[src/rtl/alu_core.sv]
// Execute-stage ALU: 16 arithmetic/logic/shift/compare functions on unsigned
// WIDTH-bit operands, with the result and carry/flag registered (1-cycle latency).
module alu_core #(
   parameter int unsigned WIDTH = 5
) (
   input  logic             CLK,
   input  logic             RST,
   input  logic [3:0]       MUX_SELECT,
   input  logic [WIDTH-1:0] A,
   input  logic [WIDTH-1:0] B,
   input  logic             CIN,
   output logic [WIDTH-1:0] SUM,
   output logic             COUT
);

   typedef enum logic [3:0] {
      OP_ADD  = 4'd0,
      OP_SUB  = 4'd1,
      OP_INC  = 4'd2,
      OP_DEC  = 4'd3,
      OP_AND  = 4'd4,
      OP_OR   = 4'd5,
      OP_XOR  = 4'd6,
      OP_NOT  = 4'd7,
      OP_NAND = 4'd8,
      OP_NOR  = 4'd9,
      OP_XNOR = 4'd10,
      OP_SHL  = 4'd11,
      OP_SHR  = 4'd12,
      OP_ROL  = 4'd13,
      OP_ROR  = 4'd14,
      OP_CMP  = 4'd15
   } op_e;

   op_e              op;
   logic [WIDTH:0]   a_ext;
   logic [WIDTH:0]   b_ext;
   logic [WIDTH:0]   cin_ext;
   logic [WIDTH:0]   one_ext;
   logic [WIDTH:0]   add_full;
   logic [WIDTH:0]   sub_full;
   logic [WIDTH:0]   inc_full;
   logic [WIDTH:0]   dec_full;
   logic [WIDTH-1:0] res;
   logic             flag;

   assign op      = op_e'(MUX_SELECT);
   assign a_ext   = {1'b0, A};
   assign b_ext   = {1'b0, B};
   assign cin_ext = {{WIDTH{1'b0}}, CIN};
   assign one_ext = {{WIDTH{1'b0}}, 1'b1};

   // One extra bit on each arithmetic path: for SUB/DEC the top bit of the
   // two's-complement difference is exactly the borrow out.
   assign add_full = a_ext + b_ext + cin_ext;
   assign sub_full = a_ext - b_ext - cin_ext;
   assign inc_full = a_ext + one_ext;
   assign dec_full = a_ext - one_ext;

   always_comb begin
      res  = '0;
      flag = 1'b0;
      unique case (op)
         OP_ADD:  begin res = add_full[WIDTH-1:0]; flag = add_full[WIDTH]; end
         OP_SUB:  begin res = sub_full[WIDTH-1:0]; flag = sub_full[WIDTH]; end
         OP_INC:  begin res = inc_full[WIDTH-1:0]; flag = inc_full[WIDTH]; end
         OP_DEC:  begin res = dec_full[WIDTH-1:0]; flag = dec_full[WIDTH]; end
         OP_AND:  res = A & B;
         OP_OR:   res = A | B;
         OP_XOR:  res = A ^ B;
         OP_NOT:  res = ~A;
         OP_NAND: res = ~(A & B);
         OP_NOR:  res = ~(A | B);
         OP_XNOR: res = ~(A ^ B);
         OP_SHL:  begin res = {A[WIDTH-2:0], 1'b0};     flag = A[WIDTH-1]; end
         OP_SHR:  begin res = {1'b0, A[WIDTH-1:1]};     flag = A[0];       end
         OP_ROL:  begin res = {A[WIDTH-2:0], A[WIDTH-1]}; flag = A[WIDTH-1]; end
         OP_ROR:  begin res = {A[0], A[WIDTH-1:1]};     flag = A[0];       end
         OP_CMP:  begin
            res  = {{(WIDTH-1){1'b0}}, (A < B)};
            flag = (A == B);
         end
         default: begin res = '0; flag = 1'b0; end
      endcase
   end

   always_ff @(posedge CLK) begin
      if (RST) begin
         SUM  <= '0;
         COUT <= 1'b0;
      end else begin
         SUM  <= res;
         COUT <= flag;
      end
   end

endmodule

[config.mk]
export PLATFORM = asap7
export DESIGN_NAME = alu_core
export DESIGN_NICKNAME = d
export VERILOG_FILES = /design/src/rtl/alu_core.sv
export SDC_FILE = /design/constraint.sdc
export NUM_CORES = 1
export LEC_CHECK = 0
export ABC_AREA = 1
export BUFFER_PORTS_ARGS = -buffer_cell BUFx3_ASAP7_75t_R
export CELL_PAD_IN_SITES_DETAIL_PLACEMENT = 0
export CELL_PAD_IN_SITES_GLOBAL_PLACEMENT = 1
export CORE_MARGIN = 1
export CORE_UTILIZATION = 46
export CORNER = TC
export CTS_CLUSTER_SIZE = 20
export DETAILED_ROUTE_END_ITERATION = 8
export PLACE_DENSITY = 0.92
export SLEW_MARGIN = 20
export SYNTH_ARGS = -nofsm -noshare
export SYNTH_HDL_FRONTEND = slang
export SYNTH_SLANG_ARGS = --single-unit
export TNS_END_PERCENT = 50
[constraint.sdc]
# times in ps, capacitances in fF
create_clock -name CLK -period 320 [get_ports CLK]
set_input_delay 32 -clock CLK [delete_from_list [all_inputs] [get_ports CLK]]
set_output_delay 32 -clock CLK [all_outputs]
set_load 2 [all_outputs]
# ---- Yosys cells after proc, flatten, opt, wreduce, memory -nomap -nowiden
# Cells that the tools add are included.
dict set report totals {
  register_bits 6
  latch_bits 0
  mem_bits_rw 0
  romBits 0
  inputBits 17
  output_inout_bits 6
  wordCells 37
  memories 0
}
dict set report op_classes {
  add_sub_neg 6
  mul 0
  div_mod_pow 0
  n_lt_le_gt_ge 1
  n_eq_ne 16
  shifts 0
  muxes 2
  bitwise 7
  n_reduce_logical 3
}
# operator n
set op_table {}
lappend op_table {{case mux 5 bit (16 select lines)} 1}
lappend op_table {{equality test 4 bit, second input constant} 8}
lappend op_table {{inverter 5 bit} 4}
lappend op_table {{equality test 4 x 3 -> 1 bit, second input constant} 4}
lappend op_table {{equality test 4 x 2 -> 1 bit, second input constant} 2}
lappend op_table {{case mux 1 bit (7 select lines)} 1}
lappend op_table {{adder 5 x 1 -> 6 bit, second input constant} 1}
lappend op_table {{adder 5 x 5 -> 6 bit} 1}
lappend op_table {{adder 6 x 1 -> 6 bit} 1}
lappend op_table {{subtractor 5 x 1 -> 6 bit, second input constant} 1}
lappend op_table {{subtractor 5 x 5 -> 6 bit} 1}
lappend op_table {{subtractor 6 x 1 -> 6 bit} 1}
lappend op_table {{AND 5 bit} 1}
lappend op_table {{equality test 5 bit} 1}
lappend op_table {{< comparator 5 bit} 1}
lappend op_table {{OR 5 bit} 1}
lappend op_table {{XOR 5 bit} 1}
lappend op_table {{equality test 4 x 1 -> 1 bit, second input constant} 1}
lappend op_table {{zero test 4 bit} 1}
lappend op_table {{OR reduction 2 bit} 2}

# ---- Logic depth before layout (Yosys ltp)
# Gate-level depths: netlist of run 1.
dict set report logic_depth {
  ltp_word 3
  ltp_mapped 11
  ltp_nobuf 10
}

# ---- Least setup slack after synthesis of run 1
# Ideal clock, no wire load.
dict set report synth_path {
  kind {input -> register}
  start {input port A[1]}
  end {register SUM[4]}
  setup_time_ps 20.6
  arrival_ps 260.1
  t_required_ps 299.4
  path_slack_ps 39.3
  cell_stages 10
  n_path_buf 1
  cell_sequence {BUFx3 OR2x2 INVx1 AOI211x1 AO21x1 FAx1 FAx1 INVx1 AO21x1 AOI21x1}
}
dict set report synth_via {
  elab_chain_len 3
  word_cells_on_any_way 7
  cone_classes {add/sub: 6; mux: 1}
}
# item line
set synth_lines {}
lappend synth_lines {{start: declaration} 9} ;# input logic [WIDTH-1:0] A,
lappend synth_lines {{subtractor 5 x 5 -> 6 bit / adder 5 x 5 -> 6 bit (equally long branches)} {56, 55}}
lappend synth_lines {{subtractor 6 x 1 -> 6 bit / adder 6 x 1 -> 6 bit (equally long branches)} {56, 55}}
lappend synth_lines {{case mux 5 bit (16 select lines) (*)} 63} ;# unique case (op)
lappend synth_lines {{end signal: assignment} 92} ;# SUM <= res;
lappend synth_lines {{end: declaration} 12} ;# output logic [WIDTH-1:0] SUM,
# Every way passes the cells marked *; elsewhere a longest branch is shown, timed or not.
# A chain may end at the register's enable or synchronous reset.

# ---- Worst setup path in the final report of run 1
dict set report layout_path {
  start {input port A[0]}
  end {register SUM[4]}
}
# Same word-level chain as after synthesis.

==> results.md, run 1 <==
* Outcome: finished clean
* Vias at about 2,000
* Post-layout util at around 52%
* Leakage power at 0.0225 uW
* CTS clock-pin slew for the worst setup and hold paths at 12 ps
* Sequential-to-total area share from yosys stat at 6.25%
* Sink Count at 6
* Routed len/inst at approximately 1.7 um
* Arr. time, crit path at 272 ps
* Period utilization at 78.1%
* Post-route ant nets at 0
* Cells after DPL at 328
* Post-DP HPWL at a little over 500 um
* Post-synthesis cell area at 28.0 sq um
* Final worst slack at 70.2 ps
* Min Tclk post-route at 250 ps
* Crit end category: flip-flop
* Layout Cells excl Fill at 331
* Clock root buffer: BUFx2
* Gpl congestion at 0.522
* First-pass GRT wire length at 934 um
* Synth cell types at 32
* RSZ-0062 raised after global routing: false
* DR pass1 iterations at 4
* Worst slack at placement at 29.7 ps
* Initial cell density of the core at a little under half
* Cts bufs inserted at 3
* Largest net degree at the start of global routing at 16
* Flop pwr share at 19.5%
* Post-CTS sizing at 0
* CP Launch Type: input port
* Number of warning messages in the yosys log at 1
* Count of pins over their slew limit at 0
* Critical Path RT at 342 ps
* Mapped Cells at between 200 and 300
* Relative slew slack at between 70% and 80%
* GRT Resource Usage Total at approximately 7.6%
* Worst-margin pin slew at 82.8 ps
* I/O Pins at 23
* Clock Path Buffers at 2
* Post-CTS Setup Inserts at 0
* Final Hold Viols at 0
* PortBufs at 22
* Peak VDD IR at 0.811 mV
* Die Wd at 9.80 um
* Post-Route WL at approximately 580 um
* Syn nets at 281
* Hold Buf Count CTS at 0
* Clock share of power at 12.6%
* Depth of the CTS H-tree at 1
* DRT iter0 DRCs at 34
* Total die area at 96.1 sq um
* Ys async rst share at 0%
* Share of layout cells above drive strength 1 at between 20 and 25%
* CP Max Fanout at 6
* Vias in the first global route at 1,965
* Setup TNS Final at 0 ps
* Avg Cell Area, Syn at 0.109 sq um
* Max Freq at 4000 MHz
* Layout area overhead at 9.06%
* Row count at 28
* Hold crit path type: input port to flip-flop
* Post-layout nets at 300
* Prevailing post-synth register cell: DFFHQNx1
* Vias per inst at 6.19
* Die height at 9.80 um
* CP Class: input port to flip-flop
* Psw at 64.3 uW
* Yosys reg bits at 6
* Sw Share at 48.2%
* Core area at 58.8 sq um
* Pwr/cell area at 4370 mW/mm^2
* Ant diodes at 0
* TritonCTS clock tree: done
* Total gr overflow at 0
* Max-cap violations at 0
* Gate power share at ~68%
* Final count of negative-setup-slack endpoints at 0
* P_int at between 60 and 70 uW
* DRC Markers at 0
## cell usage after synthesis, types with 6 or more instances
| library cell | count | area share [%] |
|---|---|---|
| NAND3x1 | 10 | 5.7 |
| DFFHQNx1 | 6 | 6.2 |
| NAND2x1 | 48 | 15 |
| NOR2x2 | 7 | 3.6 |
| BUFx6f | 6 | 3.1 |
| NAND2x2 | 7 | 3.6 |
| INVx1 | 25 | 3.9 |
| FAx1 | 6 | 4.4 |
| NOR2x1 | 40 | 12 |
| AO21x1 | 13 | 4.1 |
| NOR3x1 | 9 | 5.2 |
| AOI21x1 | 17 | 7.1 |
| OAI21x1 | 17 | 7.1 |
| AND2x2 | 10 | 3.1 |
## sequential cells by signal (all words and copies together) (netlist names)
signal and flops:
SUM 5, COUT 1
## final cells by class
type,count,area [sq um]
Clock buffer,3,0.219
Multi-Input combinational cell,208,23.1
Fill cell,347,28.2
Inverter,33,1.68
Timing Repair Buffer,25,2.19
Tap cell,56,1.63
Sequential cell,6,1.75
## power by group through the flow
stage	Combinational [uW]	Clock (uW)	Sequential, uW
final	90.6	16.8	26.1
after global placement	90.4	0	26.6
after global routing	94.7	18.2	26.1
after floorplan	77.6	0	26.6
after CTS	90.9	17.1	26.1
after detailed placement	90.8	0	26.6
## metal layers
layer / wire length (um) / track usage (%) / vias up / share of wire [%]
M1: - / - / 841 / -
M2: 226 / 17.8 / 1087 / 39
M3: 289 / 15.8 / 109 / 50
M4: 48 / 1.42 / 12 / 8.3
M5: 11 / 1.27 / 0 / 1.9
M6: 0 / 0 / 0 / 0
M7: 0 / 0 / - / 0
## through the flow
stage          hold slack [ps]  instance area [sq um]  power, uW
3_5_place_dp              53.9                   30.3        117
3_3_place_gp              53.4                   30.3        117
4_1_cts                   15.1                   30.5        134
2_1_floorplan             52.3                   28.0        104
6_report                  14.6                   30.5        133
5_1_grt                   14.8                   30.5        139
## worst max-delay path: stages
cell	delay, ps
BUFx3	23
FAx1	35
AOI211x1	24
AO21x1	30
FAx1	29
FAx1	48
INVx1	12
AO21x1	23
AOI21x1	13
## cell families (layout without fill, tap and decap cells)
logic type / after synthesis / count (layout) / share of synthesized area (%)
fa+ha+maj: 6 / 6 / 4.37
simple gates: 140 / 140 / 51.6
buf+inv: 44 / 61 / 11.3
compound gates: 55 / 55 / 22.3
flops: 6 / 6 / 6.25
xor+xnor: 7 / 7 / 4.06
## path summary, 6_finish.rpt
path              from  endpoint  depth (start not counted)
setup / recovery  A[0]    SUM[4]                          9
hold / removal     RST    SUM[2]                          2
## layout by cell type (no fill, tap or decap), types with 2 or more instances in the layout
cell / count
AND2x2: 10
AND3x1: 5
AO21x1: 13
AOI21x1: 17
AOI22x1: 5
BUFx2: 3
BUFx3: 25
DFFHQNx1: 6
FAx1: 6
INVx1: 25
INVx2: 2
INVx3: 5
NAND2x1: 48
NAND2x2: 7
NAND3x1: 10
NOR2x1: 40
NOR2x2: 7
NOR3x1: 9
OAI21x1: 17
OR3x1: 2
XNOR2x2: 2
XOR2x2: 4
Note: power is estimated with default switching activity, not from simulation.
==> run 2: changes to the inputs <==
==> constraint.sdc (replaced) <==
# times in ps, capacitances in fF
create_clock -name CLK -period 230 [get_ports CLK]
set_input_delay 23 -clock CLK [delete_from_list [all_inputs] [get_ports CLK]]
set_output_delay 23 -clock CLK [all_outputs]
set_load 2 [all_outputs]
==> run 2 against run 1 <==
Compared with the run above: the run now ends with setup timing unresolved; sequential share of layout area fell by 0.45 points; hold slack lost 11 ps; via count is 7.9% higher.
==> results.md, run 2 (synthesis results as in run 1) <==
* Count of pins over their slew limit at 0
* CP Max Fanout at 2
* Ant diodes at 0
* TritonCTS clock tree: done
* Most frequent cells in the layout: 48 x NAND2x1, 44 x BUFx3, 40 x NOR2x1
* Critical Path RT at 254 ps
* DRC Markers at 0
* Largest net degree at the start of global routing at 10
* Pwr/cell area at 6020 mW/mm^2
* Post-Route WL at 588 um
* DRT iter0 DRCs at 25
* DR pass1 iterations at 2
* Layout area overhead at 18.4%
* GRT Resource Usage Total at under 10%
* CP Launch Type: input port
* Core area at 58.8 sq um
* Post-route ant nets at 0
* Total Power at ~200 uW
* Hold crit path type: input port to flip-flop
* PortBufs at 22
* Slowest CP cell: FAx1
* Crit end category: flip-flop
* Sink Count at 6
* Period utilization at 101%
* Share of layout cells above drive strength 1 at 30.9%
* Peak VDD IR at 1.33 mV
* Clock Path Buffers at 2
* Depth of the CTS H-tree at 1
* Die height at 9.80 um
* Cts bufs inserted at 3
* Largest stage delay, worst path at a little under 50 ps
* Routed len/inst at 1.66 um
* Total die area at 96.1 sq um
* Clock root buffer: BUFx2
* Total gr overflow at 0
* Post-layout nets at about 320
* Reg with most FFs: SUM
* I/O Pins at 23
* Hold Buf Count CTS at 0
* Max Freq at 4300 MHz
* Max-cap violations at 0
* Relative slew slack at 76.9%
* Worst-margin pin slew at 73.8 ps
* Min Tclk post-route at 232 ps
* Most common cell after layout, fill and taps aside: NAND2x1
* CP Class: input port to flip-flop
* Post-DP HPWL at 510 um
* CTS clock-pin slew for the worst setup and hold paths at 13 ps
* Post-layout util at a little under three fifths
* Crit path top cell by count: FAx1
* Gpl congestion at approximately 0.52
* Row count at 28
* Final Hold Viols at 0
* Final worst slack at -2.38 ps
* Vias in the first global route at 2,031
* Vias per inst at 6.24
* Max FFs per register at 5
* Failing checks: setup timing
* Arr. time, crit path at 256 ps
* Outcome: finished, violations left
* Initial cell density of the core at 47.6%
* Vias at 2,210
* Biggest regs: SUM: 5 flops, COUT: 1 flops
* RSZ-0062 raised after global routing: true
* First-pass GRT wire length at 970 um
* Critical path cell sequence: BUFx12f > FAx1 > AOI211x1 > AO21x1 > FAx1 > FAx1 > INVx1 > AO21x1 > AOI21x1
* Final count of negative-setup-slack endpoints at 1
* Die Wd at 9.80 um
* Leakage power at 0.0262 uW
-- run 2: changes by cell type in the layout (fill, tap and decap cells not counted) --
cell     before  now
BUFx12f       0    3
INVx2         2    3
INVx1        25   24
BUFx3        25   44
BUFx6f        0    1
-- run 2: worst paths after layout --
kind,slack [ps],start,depth (start not counted),to
setup / recovery,-2,B[0],9,SUM[4]
hold / removal,4,RST,2,SUM[0]
-- run 2: cell type report --
type | instances | area (sq um)
flip-flops and latches | 6 | 1.75
inverters | 33 | 1.69
multi-input cells | 208 | 23.1
repair buffers | 48 | 4.78
clock buffers | 3 | 0.219
well taps | 56 | 1.63
fillers | 332 | 25.6
-- run 2: stage by stage --
step / setup TNS, ps / hold WS, ps / setup WS (ps) / cells / instance area (sq um)
3_3_place_gp: -170 / 44.6 / -53.1 / 349 / 32.2
2_1_floorplan: -76.1 / 43.3 / -29.0 / 258 / 28.2
6_report: -2.38 / 3.85 / -2.38 / 354 / 33.2
5_1_grt: -13.9 / 4.81 / -13.8 / 354 / 33.2
4_1_cts: -9.64 / 4.31 / -9.64 / 353 / 33.1
3_5_place_dp: -187 / 44.1 / -59.4 / 349 / 32.2
-- run 2: what timing repair did --
| action | in CTS | in global routing |
|---|---|---|
| pin swaps | 4 | 4 |
| setup buffers | 1 | 1 |
| setup endpoints to repair | 2 | 2 |
| gates resized for setup | 9 | 0 |
-- run 2: layer usage --
layer  GRT usage [%]  part of all wire (%)  wire length, um  up-vias
M4             0.964                   8.2               48       14
M2              18.7                    39              229     1197
M7                 0                     0                0        -
M1                 -                     -                -      886
M5              1.35                   1.5                9        0
M3              16.2                    51              300      113
M6                 0                     0                0        0
-- run 2: power breakdown --
| group | switching, uW | total (uW) | internal [uW] |
|---|---|---|---|
| Clock | 11.2 | 24.4 | 13.2 |
| Sequential | 0.871 | 36.3 | 35.4 |
| Combinational | 80.9 | 139 | 58.0 |
-- run 2: critical path, delay by kind of cell --
family                   cells  cell delay (ps)
AO/OA/AOI/OAI                4               91
adder cells (fa/ha/maj)      3              113
buffers and inverters        2               27
==> run 3: changes to the inputs <==
--- a/config.mk
+++ b/config.mk
@@ -10,11 +10,11 @@
 export CELL_PAD_IN_SITES_DETAIL_PLACEMENT = 0
 export CELL_PAD_IN_SITES_GLOBAL_PLACEMENT = 1
 export CORE_MARGIN = 1
-export CORE_UTILIZATION = 46
+export CORE_UTILIZATION = 50
 export CORNER = TC
 export CTS_CLUSTER_SIZE = 20
 export DETAILED_ROUTE_END_ITERATION = 8
-export PLACE_DENSITY = 0.92
+export PLACE_DENSITY = 0.95
 export SLEW_MARGIN = 20
 export SYNTH_ARGS = -nofsm -noshare
 export SYNTH_HDL_FRONTEND = slang
==> constraint.sdc (replaced) <==
# times in ps, capacitances in fF
create_clock -name CLK -period 270 [get_ports CLK]
set_input_delay 27 -clock CLK [delete_from_list [all_inputs] [get_ports CLK]]
set_output_delay 27 -clock CLK [all_outputs]
set_load 2 [all_outputs]
==> run 3 against run 2 <==
Compared with the run above: the flow now finishes without violations; die area down 6.4%; clock-buffer cell count unchanged; sequential share of layout area up 0.27 points; largest cell class unchanged; design area down 4.9%; highest routed layer unchanged.
==> results.md, run 3 (synthesis results as in run 1) <==
* Outcome: finished clean
* Total gr overflow at 0
* DR pass1 iterations at 3
* Final count of negative-setup-slack endpoints at 0
* Clock share of power at 12.4%
* Share of layout cells above drive strength 1 at approximately 28%
* Cts bufs inserted at 3
* CTS clock-pin slew for the worst setup and hold paths at 13 ps
* Sw Share at 47.7%
* Max FFs per register at 5
* Gate power share at 68.7%
* CP Launch Type: input port
* Reg with most FFs: SUM
* Final Hold Viols at 0
* RSZ-0062 raised after global routing: false
* Row count at 27
* Period utilization at 88.4%
* Routed len/inst at 1.68 um
* Flop pwr share at 18.9%
* Slowest CP cell: FAx1
* Min Tclk post-route at ~240 ps
* Initial cell density of the core at 51.6%
* Critical Path RT at 292 ps
* Pwr/cell area at 5180 mW/mm^2
* I/O Pins at 23
* Depth of the CTS H-tree at 1
* Relative slew slack at 75.6%
* TritonCTS clock tree: done
* Hold crit path type: input port to flip-flop
* Largest stage delay, worst path at 46 ps
* First-pass GRT wire length at 941 um
* Leakage power at approximately 0.024 uW
* DRT iter0 DRCs at 31
* Die Wd at 9.48 um
* Worst path bufs/invs at 3
* Clock root buffer: BUFx2
* Most common cell after layout, fill and taps aside: NAND2x1
* Setup TNS Final at 0 ps
* Cells after DPL at 337
* Layout area overhead at 12.5%
* Max Freq at 4190 MHz
* Core area at between 50 and 60 sq um
* Delay-heaviest family, CP: adder cells
* Largest net degree at the start of global routing at 16
* CP Class: input port to flip-flop
* Most frequent cells in the layout: 48 x NAND2x1, 40 x NOR2x1, 35 x BUFx3
* Max-cap violations at 0
* Post-DP HPWL at 497 um
* Hold Buf Count CTS at 0
* Post-layout nets at 311
* Sink Count at 6
* Crit end category: flip-flop
* Total die area at 89.9 sq um
* Worst-margin pin slew at 78.2 ps
* Peak VDD IR at 1.24 mV
* Ant diodes at 0
* Count of pins over their slew limit at 0
* CP Max Fanout at 4
* Gpl congestion at 0.531
* Post-CTS sizing at 0
* Post-route ant nets at 0
* Vias in the first global route at 2,060
* DRC Markers at 0
* Vias per inst at roughly 6.3
* Arr. time, crit path at about 260 ps
* Layout Cells excl Fill at 340
* GRT Resource Usage Total at between 8 and 9%
* Clock Path Buffers at 2
* Die height at 9.48 um
* Biggest regs: SUM: 5 flops, COUT: 1 flops
* Post-CTS Setup Inserts at 0
* P_int at 85.4 uW
* PortBufs at 22
* Vias at 2,157
* Post-Route WL at 570 um
* Psw at 78.0 uW
* Critical path cell sequence: BUFx3 > BUFx3 > FAx1 > INVx1 > FAx1 > NOR2x1 > OAI21x1 > NAND2x1 > AOI21x1 > NOR2x1 > AOI21x1
-- run 3: changes by cell type in the layout (fill, tap and decap cells not counted) --
cell     previous run  this run
BUFx3              44        35
BUFx12f             3         0
-- run 3: metrics by stage --
| stage | setup WS, ps | area (sq um) | util, % | hold WS (ps) | power [uW] |
|---|---|---|---|---|---|
| final | 31.3 | 31.5 | 58.0 | 8.36 | 163 |
| after global placement | -9.72 | 31.3 | 57.6 | 47.9 | 143 |
| after detailed placement | -11.7 | 31.3 | 57.6 | 49.0 | 144 |
| after floorplan | 3.26 | 28.1 | - | 47.3 | 124 |
| after global routing | 16.8 | 31.5 | 58.0 | 9.80 | 169 |
| after CTS | 31.2 | 31.5 | 58.0 | 9.74 | 163 |
-- run 3: power groups by stage --
stage / registers [uW] / logic [uW] / clock network (uW)
after detailed placement: 31.6 / 112 / 0
final: 30.9 / 112 / 20.3
after global placement: 31.6 / 112 / 0
after floorplan: 31.5 / 92.3 / 0
after CTS: 31.0 / 112 / 20.1
after global routing: 31.0 / 117 / 21.1
-- run 3: worst paths after layout --
path | from | endpoint | slack (ps) | cells past startpoint
worst min-delay path | RST | SUM[0] | 8 | 2
worst max-delay path | B[0] | SUM[4] | 31 | 11
-- run 3: routing by layer --
layer | share of wire (%) | global-route usage, % | routed length [um] | up-vias
M4 | 11 | 2.02 | 60 | 15
M6 | 0 | 0 | 0 | 0
M3 | 49 | 17.2 | 279 | 121
M1 | - | - | - | 863
M5 | 2.8 | 1.73 | 16 | 0
M7 | 0 | 0 | 0 | -
M2 | 38 | 19.3 | 214 | 1158
-- run 3: layout make-up --
class                   instances  area (sq um)
well taps                      54          1.57
flip-flops and latches          6          1.75
fillers                       309          22.8
inverters                      33          1.69
repair buffers                 36          3.21
clock buffers                   3         0.219
multi-input cells             208          23.1
